===== src/rtl/inst_fetch_queue.sv =====
// inst_fetch_queue: circular {pc, instruction} FIFO between fetch and decode.
// Holds fetched instructions while decode stalls; flush empties it on a redirect.
// in_ready and out_valid are decoded from the count register only, so neither
// has a combinational path from deq_stall or flush.
module inst_fetch_queue #(
  parameter int DEPTH      = 4,
  parameter int ADDR_WIDTH = 32,
  parameter int DATA_WIDTH = 32
) (
  input  logic                       clk,
  input  logic                       rst,
  input  logic                       in_valid,
  input  logic [ADDR_WIDTH-1:0]      in_pc,
  input  logic [DATA_WIDTH-1:0]      in_data,
  output logic                       in_ready,
  input  logic                       flush,
  input  logic                       deq_stall,
  output logic                       out_valid,
  output logic [ADDR_WIDTH-1:0]      out_pc,
  output logic [DATA_WIDTH-1:0]      out_data,
  output logic [$clog2(DEPTH):0]     occupancy
);

  localparam int PTR_W = $clog2(DEPTH);
  localparam int CNT_W = PTR_W + 1;
  localparam logic [CNT_W-1:0] FULL_CNT = CNT_W'(DEPTH);

  // Entry storage; never cleared, because out_valid gates everything it shows.
  logic [ADDR_WIDTH-1:0] r_pc_mem   [DEPTH];
  logic [DATA_WIDTH-1:0] r_data_mem [DEPTH];

  logic [PTR_W-1:0] r_head;
  logic [PTR_W-1:0] r_tail;
  logic [CNT_W-1:0] r_count;

  logic w_push;
  logic w_pop;
  logic w_clear;

  assign in_ready  = (r_count != FULL_CNT);
  assign out_valid = (r_count != '0);
  assign occupancy = r_count;

  // A full queue refuses pushes; an empty queue ignores deq_stall entirely.
  assign w_push  = in_valid && in_ready;
  assign w_pop   = out_valid && !deq_stall;
  assign w_clear = rst || flush;

  // Head entry is shown only when valid; otherwise the outputs are forced to zero.
  always_comb begin
    out_pc   = '0;
    out_data = '0;
    if (out_valid) begin
      out_pc   = r_pc_mem[r_head];
      out_data = r_data_mem[r_head];
    end
  end

  // Capture the fetched pair at the tail; a push in a flush/reset cycle is dropped.
  always_ff @(posedge clk) begin
    if (w_push && !w_clear) begin
      r_pc_mem[r_tail]   <= in_pc;
      r_data_mem[r_tail] <= in_data;
    end
  end

  // Pointer and count update; reset and flush both empty the queue and rewind to 0.
  // DEPTH is a power of two, so pointer overflow is exactly the wrap DEPTH-1 -> 0.
  always_ff @(posedge clk) begin
    if (w_clear) begin
      r_head  <= '0;
      r_tail  <= '0;
      r_count <= '0;
    end else begin
      if (w_push) begin
        r_tail <= r_tail + 1'b1;
      end
      if (w_pop) begin
        r_head <= r_head + 1'b1;
      end
      if (w_push && !w_pop) begin
        r_count <= r_count + 1'b1;
      end else if (w_pop && !w_push) begin
        r_count <= r_count - 1'b1;
      end
    end
  end

endmodule


===== config.mk =====
export PLATFORM = asap7
export DESIGN_NAME = inst_fetch_queue
export DESIGN_NICKNAME = d
export VERILOG_FILES = /design/src/rtl/inst_fetch_queue.sv
export SDC_FILE = /design/constraint.sdc
export NUM_CORES = 1
export LEC_CHECK = 0
export ABC_CLOCK_PERIOD_IN_PS = 180
export BUFFER_PORTS_ARGS = -buffer_cell BUFx2_ASAP7_75t_R
export CAP_MARGIN = 15
export CORE_MARGIN = 1.5
export CORE_UTILIZATION = 54
export CORNER = BC
export CTS_CLUSTER_SIZE = 14
export DETAILED_ROUTE_END_ITERATION = 8
export PLACE_DENSITY = 0.78
export SLEW_MARGIN = 20
export SYNTH_ARGS = -nofsm -noshare
export SYNTH_HDL_FRONTEND = slang
export SYNTH_SLANG_ARGS = --single-unit

===== constraint.sdc =====
# times in ps, capacitances in fF
create_clock -name clk -period 180 [get_ports clk]
set_clock_uncertainty 5 [all_clocks]
set_input_delay 18 -clock clk [delete_from_list [all_inputs] [get_ports clk]]
set_output_delay 18 -clock clk [all_outputs]
set_load 0.5 [all_outputs]

# Word level (Yosys, flattened, before mapping)
# Memories as Yosys holds them, arrays and structs flattened. A register that Yosys moved wholly into a read port is not among the register bits.
# Cells that the tools add are included.
op_classes:
  eq_ne: 1
  mux: 10
  n_reduce_logical: 12
  add_sub_neg: 4
op_table:
  columns: ["op", "count"]
  rows:
  - ["2-to-1 mux 32 bit", 2]
  - ["2-to-1 mux 2 bit", 4]
  - ["2-to-1 mux 3 bit", 2]
  - ["logical AND 1 bit", 5]
  - ["adder 2 x 1 -> 2 bit, second input constant", 2]
  - ["logical NOT 1 bit", 4]
  - ["adder 3 x 1 -> 3 bit, second input constant", 1]
  - ["!= test 3 bit, second input constant", 1]
  - ["nonzero test 3 bit", 1]
  - ["subtractor 3 x 1 -> 3 bit, second input constant", 1]
  - ["2-to-1 mux 1 bit", 2]
  - ["nonzero test 2 bit", 1]
  - ["logical OR 1 bit", 1]
word_totals:
  wordCells: 32
  mem_bits_rw: 256
  output_inout_bits: 69
  reg_bits: 7
  n_memories: 2
mem_list:
  columns: ["name", "words", "width", "rd", "rd_clocked_by_memory_dff", "write_ports", "line", "rtl"]
  rows:
  - ["r_data_mem", 4, 32, 1, 1, 1, "30", "logic [DATA_WIDTH-1:0] r_data_mem [DEPTH];"]
  - ["r_pc_mem", 4, 32, 1, 1, 1, "29", "logic [ADDR_WIDTH-1:0] r_pc_mem [DEPTH];"]

# Depth between registers and ports, before layout
# Gate-level depths: netlist of run 1.
depth:
  depth_word: 6
  mapped_depth: 7
  depth_no_buf: 4

# Worst setup path after synthesis of run 1
# Ideal clock, no wire load.
synth_path:
  path_type: "reg2reg"
  from: "reg r_tail[0]"
  to: "mem r_data_mem[2][11]"
  n_path_buf: 3
  path_stages_with_launch: 8
  setup_ps: 15.1
  t_arrival_ps: 160.8
  setup_slack_ps: -0.9
  path_cell_list: "DFFHQNx1 > BUFx2 > NAND2x1 > AO31x2 > BUFx2 > BUFx2 > OR3x1 > OA21x2"
synth_rtl:
  columns: ["element", "line", "rtl"]
  rows:
  - ["start, declared", "33", "logic [PTR_W-1:0] r_tail;"]
  - ["start signal, assigned", "76", "r_tail <= r_tail + 1'b1;"]
  - ["end, declared", "30", null]
# No word-level cell before the write port.

==> flow_metrics.py, run 1 <==
metrics = {
    "detailed_routing": {
        "drt_iter0_markers": 356,
        "via_count": 15590,
        "route.detailed.drc": 0,
        "ant_nets": 0,
        "dr_wl_m3_microns": 2338,
        "dr.pass1.iters": 4,
        "wl_per_cell_microns": 2.271,
        "wirelength_microns": 4737,
        "m2_length_microns": 1728,
        "viasPerCell": 7.474,
        "route.m4.wl_microns": 554,
    },
    "setup_path": {
        "crit_type": "reg2out",
        "worstPathMaxFanout": 22,
        "cpPeakStageDelay_ps": 52,
        "crit_chain": "BUFx6f > BUFx12f > NAND2x1 > OA211x2 > OA21x2 > BUFx2",
        "cpMaxStageDelayCell": "DFFHQNx3",
        "end_kind": "primary output",
        "cp_data_arrival_time_ps": 242,
        "rrSetupSlack_ps": -43,
        "crit_family": "flip-flops",
        "path_buf_inv": 3,
        "critical_path_required_ps": 157,
        "cp-start-kind": "flop",
    },
    "power_and_ir_drop": {
        "clkPwrFrac_pct": 28.7,
        "cell_internal_pwr_mw": 4.618,
        "vdd_drop_max_mv": 6.603,
        "switching_share_pct": 24.93,
        "seq_power_share_pct": 48.9,
        "p_switching_mw": 1.533,
        "p_per_area_mw_per_mm2": 26100,
        "power_mw": 6.151,
        "p_leak_nw": 169.7,
        "p_comb_share_pct": 22.4,
    },
    "clock_tree": {
        "cts_tree": "done",
        "clockRootBuffer": "BUFx4",
        "cts.sink_count": 265,
        "cts_made_buffers": 31,
        "htreeDepth": 1,
        "clk_path_buf_depth": 3,
        "clock_latency_ps": 76,
        "clkTransAtPathRegs_ps": 13,
    },
    "die": {
        "io_pins": 138,
        "core_sq_um": 343.0,
        "design.die.area_sq_um": 470.8,
        "rows": 68,
        "die_x_microns": 21.70,
        "dieHeight_microns": 21.70,
        "start_util_pct": 55.05,
    },
    "cells_and_area": {
        "drive_gt1_share_pct": 52.67,
        "fin_area_sq_um": 235.7,
        "nets": 2001,
        "area_growth_pct": 24.81,
        "diodes": 0,
    },
    "sta": {
        "period_minus_slack_ps": 264.8,
        "slew_viol_final": 0,
        "hold_violations": 0,
        "fmax_ghz": 3.776,
        "setup_violations": 328,
        "tightestPinTransition_ps": 115.2,
        "fin_ws_ps": -84.83,
        "post-route-period-util_pct": 147.1,
        "tns_ps": -12251,
        "whs_ps": 5.096,
        "rsz0062_at_grt": "true",
        "slew_headroom_pct": 64.00,
    },
    "placed_design": {
        "place_ws_ps": -5.701,
        "dp_hpwl_microns": 2720,
        "dpl_cell_area_sq_um": 202.0,
        "port_buffers": 137,
        "gp_congestion": 0.5666,
    },
    "global_routing": {
        "grt_max_degree": 66,
        "grt_overflow_total": 0,
        "grt_pass1_wl_microns": 7232,
        "grtUsageTotal_pct": 11.39,
        "grt_pass1_vias": 14040,
    },
    "run_status": {
        "violations": "negative setup slack",
        "outcome": "finished, violations left",
    },
    "yosys": {
        "ys_seq_elements": 265,
        "yosysTopAreaCell": "DFFHQNx1",
        "syn_inst": 1551,
        "synth_ff_type": "DFFHQNx1",
        "netlist_area_sq_um": 188.8,
        "yosysTopAreaCellShare_pct": 40.92,
        "ys_warn_count": 1,
        "synth.distinct_cells": 26,
        "yosys-top-cells-count": "324 x OA21x2, 265 x DFFHQNx1, 262 x INVx1",
        "synth-async-reset-ratio_pct": 0,
        "yosysMostFrequentCell": "OA21x2",
        "synth_fp_nets": 1620,
        "yosys-top-cells-area": "DFFHQNx1 41%, OA21x2 18%, OA211x2 8.2%, OR4x1 7.0%, NAND2x1 6.1%",
        "synth_area_per_cell_sq_um": 0.1217,
        "synth-seq-area-share_pct": 40.92,
    },
    "job": {
        "maxCapViolCount": 0,
    },
    "worst_hold_path": {
        "worstHoldPathType": "in2reg",
    },
}
layout by cell type (no fill, tap or decap), types with 2 or more instances in the layout:
master	synthesis	routed
AO21x1	2	2
AND3x1	6	5
OR4x1	129	129
NOR2x1	4	2
AO31x2	2	3
OR3x2	1	2
BUFx8	0	28
NAND2x1	132	131
BUFx2	124	356
BUFx3	17	49
DFFHQNx1	265	262
BUFx12	0	2
BUFx12f	6	26
OR3x1	130	129
DFFHQNx2	0	2
BUFx4	0	4
OR2x2	4	4
NOR2x2	0	2
BUFx4f	0	9
BUFx6f	2	72
OA211x2	132	132
OA21x2	324	324
INVx4	1	3
INVx1	262	261
final timing paths:
check | start | end | cells after the start
worst max-delay path | flop | out_pc[19] | 6
worst max register to register | occupancy[1] | r_pc_mem[1][16] | 10
worst min-delay path | in_pc[30] | r_pc_mem[0][30] | 6
worst min register to register | r_data_mem[3][4] | r_data_mem[3][4] | 2
layout make-up:
type,instances,area [sq um]
multi-input cells,873,88.00
flip-flops and latches,265,77.33
well taps,136,3.966
repair buffers,496,47.39
inverters,265,11.78
clock buffers,51,7.203
fillers,1625,107.4
metrics by stage:
| stage | utilization (%) | instances |
|---|---|---|
| 2_1_floorplan | - | 1551 |
| 3_3_place_gp | 58.88 | 1771 |
| 3_5_place_dp | 58.88 | 1771 |
| 4_1_cts | 67.24 | 2058 |
| 5_1_grt | 68.70 | 2086 |
| 6_report | 68.70 | 2086 |
power by group through the flow:
stage | Clock [mW] | Sequential (mW) | Combinational, mW
after floorplan | 0 | 3.05 | 1.01
after global placement | 0 | 3.07 | 1.18
after detailed placement | 0 | 3.07 | 1.20
after CTS | 1.77 | 3.01 | 1.33
after global routing | 1.84 | 3.02 | 1.43
final | 1.77 | 3.01 | 1.38
repair_timing:
item / CTS / global route
setup buffers: 12 / 27
endpoints found under the setup margin: 178 / 327
hold buffers: 208 / 2
gates resized for setup: 76 / 66
endpoints found under the hold margin: 265 / 2
pin swaps: 12 / 73
cloned: 16 / 9
sequential cells by signal, indices dropped and copies added, names as in the netlist, named ones only:
signal,cells
occupancy,3
r_pc_mem,128
r_head,2
r_data_mem,128
r_tail,2
tightest hold or removal path, delay by kind of cell:
family	cells	cell delay, ps
buf+inv	4	49
simple gates	1	19
compound gates	1	12
routing by layer:
metal  vias up  GRT usage [%]  part of all wire, %
M7           -              0                    0
M6           0              0                    0
M5           0          2.217                  2.4
M4         134          2.543                   12
M3        1132          23.50                   49
M2        8308          26.90                   36
M1        6017              -                    -
logic make-up after synthesis:
logic type / share of synthesized area, %
xor+xnor: 0.08494
compound gates: 26.16
buf+inv: 12.76
flops: 40.92
simple gates: 20.07
Power figures use the tool's default switching activity.
==> run 2: changes to the inputs <==
ABC_CLOCK_PERIOD_IN_PS = 250   (was 180)
CORE_UTILIZATION = 60   (was 54)
HOLD_SLACK_MARGIN = 12.0   (was default)
PLACE_DENSITY = 0.82   (was 0.78)
clock period = 250 ps   (was 180 ps; I/O delays follow)
==> flow_metrics.py, run 2 (synthesized netlist as in run 1, its figures left out) <==
metrics = {
    "setup_path": {
        "path_buf_inv": 4,
        "end_kind": "primary output",
        "cpMaxStageDelayCell": "DFFHQNx3",
        "crit_chain": "BUFx6f > BUFx12f > BUFx12f > NAND2x1 > OA211x2 > OA21x2 > BUFx3",
        "cp-start-kind": "flop",
        "crit_type": "reg2out",
        "cpPeakStageDelay_ps": 51,
        "critical_path_required_ps": 220,
        "path_common_cell": "BUFx12f",
        "crit_family": "buffers and inverters",
        "cp_data_arrival_time_ps": 248,
        "worstPathMaxFanout": 7,
        "r2r-start": "r_tail[1]",
    },
    "sta": {
        "post-route-period-util_pct": 111.3,
        "tns_ps": -1544,
        "hold_violations": 0,
        "whs_ps": 14.37,
        "fin_ws_ps": -28.28,
        "tightestPinTransition_ps": 205.9,
        "fmax_ghz": 3.594,
        "period_minus_slack_ps": 278.3,
        "setup_violations": 84,
        "slew_viol_final": 0,
        "slew_headroom_pct": 35.64,
        "rsz0062_at_grt": "true",
    },
    "placed_design": {
        "dpl_cell_area_sq_um": 195.6,
        "gp_congestion": 0.5495,
        "dp_hpwl_microns": 2387,
        "dp_cells": 1711,
        "port_buffers": 137,
    },
    "cells_and_area": {
        "nets": 2117,
        "final_cell_mix": "514 x BUFx2, 324 x OA21x2, 263 x DFFHQNx1",
        "final_common_cell": "BUFx2",
        "drive_gt1_share_pct": 56.21,
        "diodes": 0,
        "area_growth_pct": 27.77,
        "stdcell_count": 2199,
        "fin_area_sq_um": 241.3,
    },
    "clock_tree": {
        "cts_tree": "done",
        "clkTransAtPathRegs_ps": 13,
        "htreeDepth": 1,
        "cts_made_buffers": 30,
        "cts.sink_count": 265,
        "clk_path_buf_depth": 3,
        "clockRootBuffer": "BUFx4",
        "clock_latency_ps": 75,
    },
    "detailed_routing": {
        "route.detailed.drc": 0,
        "wirelength_microns": 5021,
        "via_count": 16630,
        "viasPerCell": 7.563,
        "dr.pass1.iters": 5,
        "ant_nets": 0,
        "drt_iter0_markers": 486,
        "wl_per_cell_microns": 2.283,
    },
    "die": {
        "rows": 65,
        "start_util_pct": 60.75,
        "core_sq_um": 310.8,
        "die_x_microns": 20.74,
        "dieHeight_microns": 20.74,
        "design.die.area_sq_um": 430.1,
        "io_pins": 138,
    },
    "global_routing": {
        "grt_max_degree": 131,
        "grt_pass1_wl_microns": 7638,
        "grtUsageTotal_pct": 13.30,
        "grt_overflow_total": 0,
        "grt_pass1_vias": 15340,
    },
    "power_and_ir_drop": {
        "power_mw": 4.516,
        "p_leak_nw": 177.6,
        "p_per_area_mw_per_mm2": 18720,
        "vdd_drop_max_mv": 5.655,
    },
    "worst_hold_path": {
        "worstHoldPathType": "in2reg",
        "worstHoldStart": "in_data[2]",
    },
    "run_status": {
        "violations": "negative setup slack",
        "outcome": "finished, violations left",
    },
    "job": {
        "maxCapViolCount": 0,
    },
}
## run 2: through the flow
stage / setup slack, ps / utilization (%)
finish: -28.28 / 77.62
floorplan: 69.12 / -
global route: -34.45 / 77.62
detailed placement: 38.06 / 62.92
CTS: -23.80 / 76.10
global placement: 39.34 / 62.92
## run 2: final cells by class
cell class              count  area [sq um]
multi-input cells         872         88.70
flip-flops and latches    265         77.32
fillers                  1236         69.58
repair buffers            614         52.39
inverters                 265         11.75
clock buffers              53         7.319
well taps                 130         3.791
## run 2: where the power goes
part           internal (mW)  switching [mW]  leakage (nW)
sequential              2.01           0.167          41.7
clock                  0.705           0.575          5.98
combinational          0.653           0.405           130
total                   3.37            1.15           178
## run 2: routing by layer
layer,vias to the layer above,routed length [microns],GRT usage (%)
M1,6249,-,-
M2,8702,1628,29.73
M3,1473,2539,28.27
M4,206,675,2.762
M5,0,177,3.605
M6,0,0,0
M7,-,0,0
## run 2: worst register-to-register path, stage by stage, from the launching register on
cell and delay [ps]:
DFFHQNx1 47, OR3x2 38, BUFx2 18, INVx1 8, AND4x1 25, BUFx6f 27, OA21x2 79
## run 2: repair_timing
item | 4_1_cts | 5_1_grt
pin swaps | 33 | 24
resized for setup | 106 | 16
cloned | 18 | 2
hold buffers | 360 | 40
endpoints found under the setup margin | 65 | 64
endpoints found under the hold margin | 265 | 45
setup buffers | 6 | 9
## run 2: worst paths after layout
check	cells past startpoint	slack, ps	endpoint
worst max-delay path	7	-28	out_pc[1]
worst min register to register	2	41	r_pc_mem[2][7]
worst max register to register	6	-7	r_pc_mem[3][19]
worst min-delay path	6	14	r_data_mem[0][2]
==> run 3: changes to the inputs <==
ABC_CLOCK_PERIOD_IN_PS = 238   (was 250)
CORE_UTILIZATION = 54   (was 60)
PLACE_DENSITY = 0.78   (was 0.82)
clock period = 238 ps   (was 250 ps; I/O delays follow)
==> flow_metrics.py, run 3 (synthesized netlist as in run 1, its figures left out) <==
metrics = {
    "run_status": {
        "outcome": "finished, violations left",
        "violations": "negative setup slack",
    },
    "clock_tree": {
        "clockRootBuffer": "BUFx4",
        "clock_latency_ps": 76,
        "htreeDepth": 1,
        "clkTransAtPathRegs_ps": 13,
        "cts_made_buffers": 30,
        "cts_tree": "done",
        "clk_path_buf_depth": 3,
        "cts.sink_count": 265,
    },
    "sta": {
        "slew_headroom_pct": 42.65,
        "hold_violations": 0,
        "tightestPinTransition_ps": 183.5,
        "setup_violations": 65,
        "fmax_ghz": 3.713,
        "rsz0062_at_grt": "true",
        "fin_ws_ps": -31.30,
        "whs_ps": 15.60,
        "post-route-period-util_pct": 113.2,
        "slew_viol_final": 0,
        "period_minus_slack_ps": 269.3,
        "tns_ps": -1757,
    },
    "placed_design": {
        "gp_congestion": 0.5507,
        "port_buffers": 137,
        "dp_hpwl_microns": 2483,
        "place_ws_ps": 29.24,
    },
    "setup_path": {
        "worstPathMaxFanout": 13,
        "end_kind": "primary output",
        "critical_path_required_ps": 209,
        "cp_data_arrival_time_ps": 241,
        "cp-start-kind": "flop",
        "rrSetupSlack_ps": -0.2,
        "crit_chain": "BUFx12f > BUFx6f > NAND2x1 > OA211x2 > OA21x2 > BUFx2",
        "crit_type": "reg2out",
        "cpMaxStageDelayCell": "DFFHQNx3",
        "cpPeakStageDelay_ps": 55,
    },
    "power_and_ir_drop": {
        "switching_share_pct": 24.82,
        "seq_power_share_pct": 47.5,
        "p_switching_mw": 1.191,
        "clkPwrFrac_pct": 30.0,
        "p_per_area_mw_per_mm2": 20220,
        "p_comb_share_pct": 22.5,
        "p_leak_nw": 167.7,
        "cell_internal_pwr_mw": 3.608,
        "vdd_drop_max_mv": 6.997,
    },
    "detailed_routing": {
        "wl_per_cell_microns": 2.137,
        "route.m4.wl_microns": 581,
        "ant_nets": 0,
        "via_count": 16030,
        "dr.pass1.iters": 4,
        "viasPerCell": 7.310,
        "top_layer": "M5",
        "dr_wl_m3_microns": 2295,
        "wirelength_microns": 4686,
        "m2_length_microns": 1690,
        "drt_iter0_markers": 353,
        "route.detailed.drc": 0,
    },
    "cells_and_area": {
        "final_common_cell": "BUFx2",
        "final_cell_mix": "539 x BUFx2, 324 x OA21x2, 262 x INVx1",
        "diodes": 0,
        "nets": 2103,
        "area_growth_pct": 25.70,
        "drive_gt1_share_pct": 55.23,
    },
    "global_routing": {
        "grt_max_degree": 75,
        "grtUsageTotal_pct": 11.25,
        "grt_overflow_total": 0,
        "grt_pass1_wl_microns": 7237,
        "grt_pass1_vias": 14490,
    },
    "die": {
        "design.die.area_sq_um": 470.8,
        "io_pins": 138,
        "rows": 68,
        "start_util_pct": 55.05,
        "dieHeight_microns": 21.70,
        "core_sq_um": 343.0,
        "die_x_microns": 21.70,
    },
    "worst_hold_path": {
        "worstHoldPathType": "in2reg",
    },
    "job": {
        "maxCapViolCount": 0,
    },
}
[run 3: worst paths after layout]
kind	from	endpoint	cells after the start
setup / recovery	flop	out_pc[25]	6
hold / removal	flush	r_tail[1]	7
setup reg to reg	r_tail[1]	r_pc_mem[2][4]	7
hold reg to reg	r_data_mem[3][20]	r_data_mem[3][20]	2
[run 3: power groups by stage]
stage,Clock (mW),Sequential (mW),Combinational [mW]
after floorplan,0,2.31,0.767
after global placement,0,2.32,0.871
after detailed placement,0,2.33,0.878
after CTS,1.44,2.27,1.05
after global routing,1.50,2.29,1.13
final,1.44,2.28,1.08
[run 3: area by class of cell]
type	instances	area [sq um]
clock buffer	53	7.873
clock inverter	2	0.1458
fill	1708	105.7
inverter	265	11.71
multi-input combinational	872	87.87
sequential	265	77.35
tap	136	3.966
timing repair buffer	600	48.43
[run 3: stage by stage]
stage          std cells  power [mW]  util [%]  area [sq um]
3_5_place_dp        1721       3.205     57.13         196.0
2_1_floorplan       1551       3.077         -         188.8
4_1_cts             2148       4.763     67.87         232.8
6_report            2193       4.799     69.19         237.3
3_3_place_gp        1721       3.195     57.13         196.0
5_1_grt             2193       4.913     69.19         237.3
[run 3: timing repair]
action,4_1_cts,5_1_grt
resized for setup,32,31
pin swaps,1,3
setup endpoints to repair,65,71
endpoints found under the hold margin,265,57
cloned,3,6
setup buffers,9,0
hold buffers,360,39
[run 3: routing by layer]
metal | global-route usage, % | up-vias
M6 | 0 | 0
M1 | - | 6223
M2 | 26.43 | 8503
M5 | 2.091 | 0
M4 | 2.430 | 132
M7 | 0 | -
M3 | 23.42 | 1172
[run 3: critical path, delay by kind of cell (launching register included)]
kind / cells / cell delay, ps
AO/OA/AOI/OAI: 2 / 44
flip-flops: 1 / 55
AND/OR/NAND/NOR: 1 / 7
buffers and inverters: 3 / 52
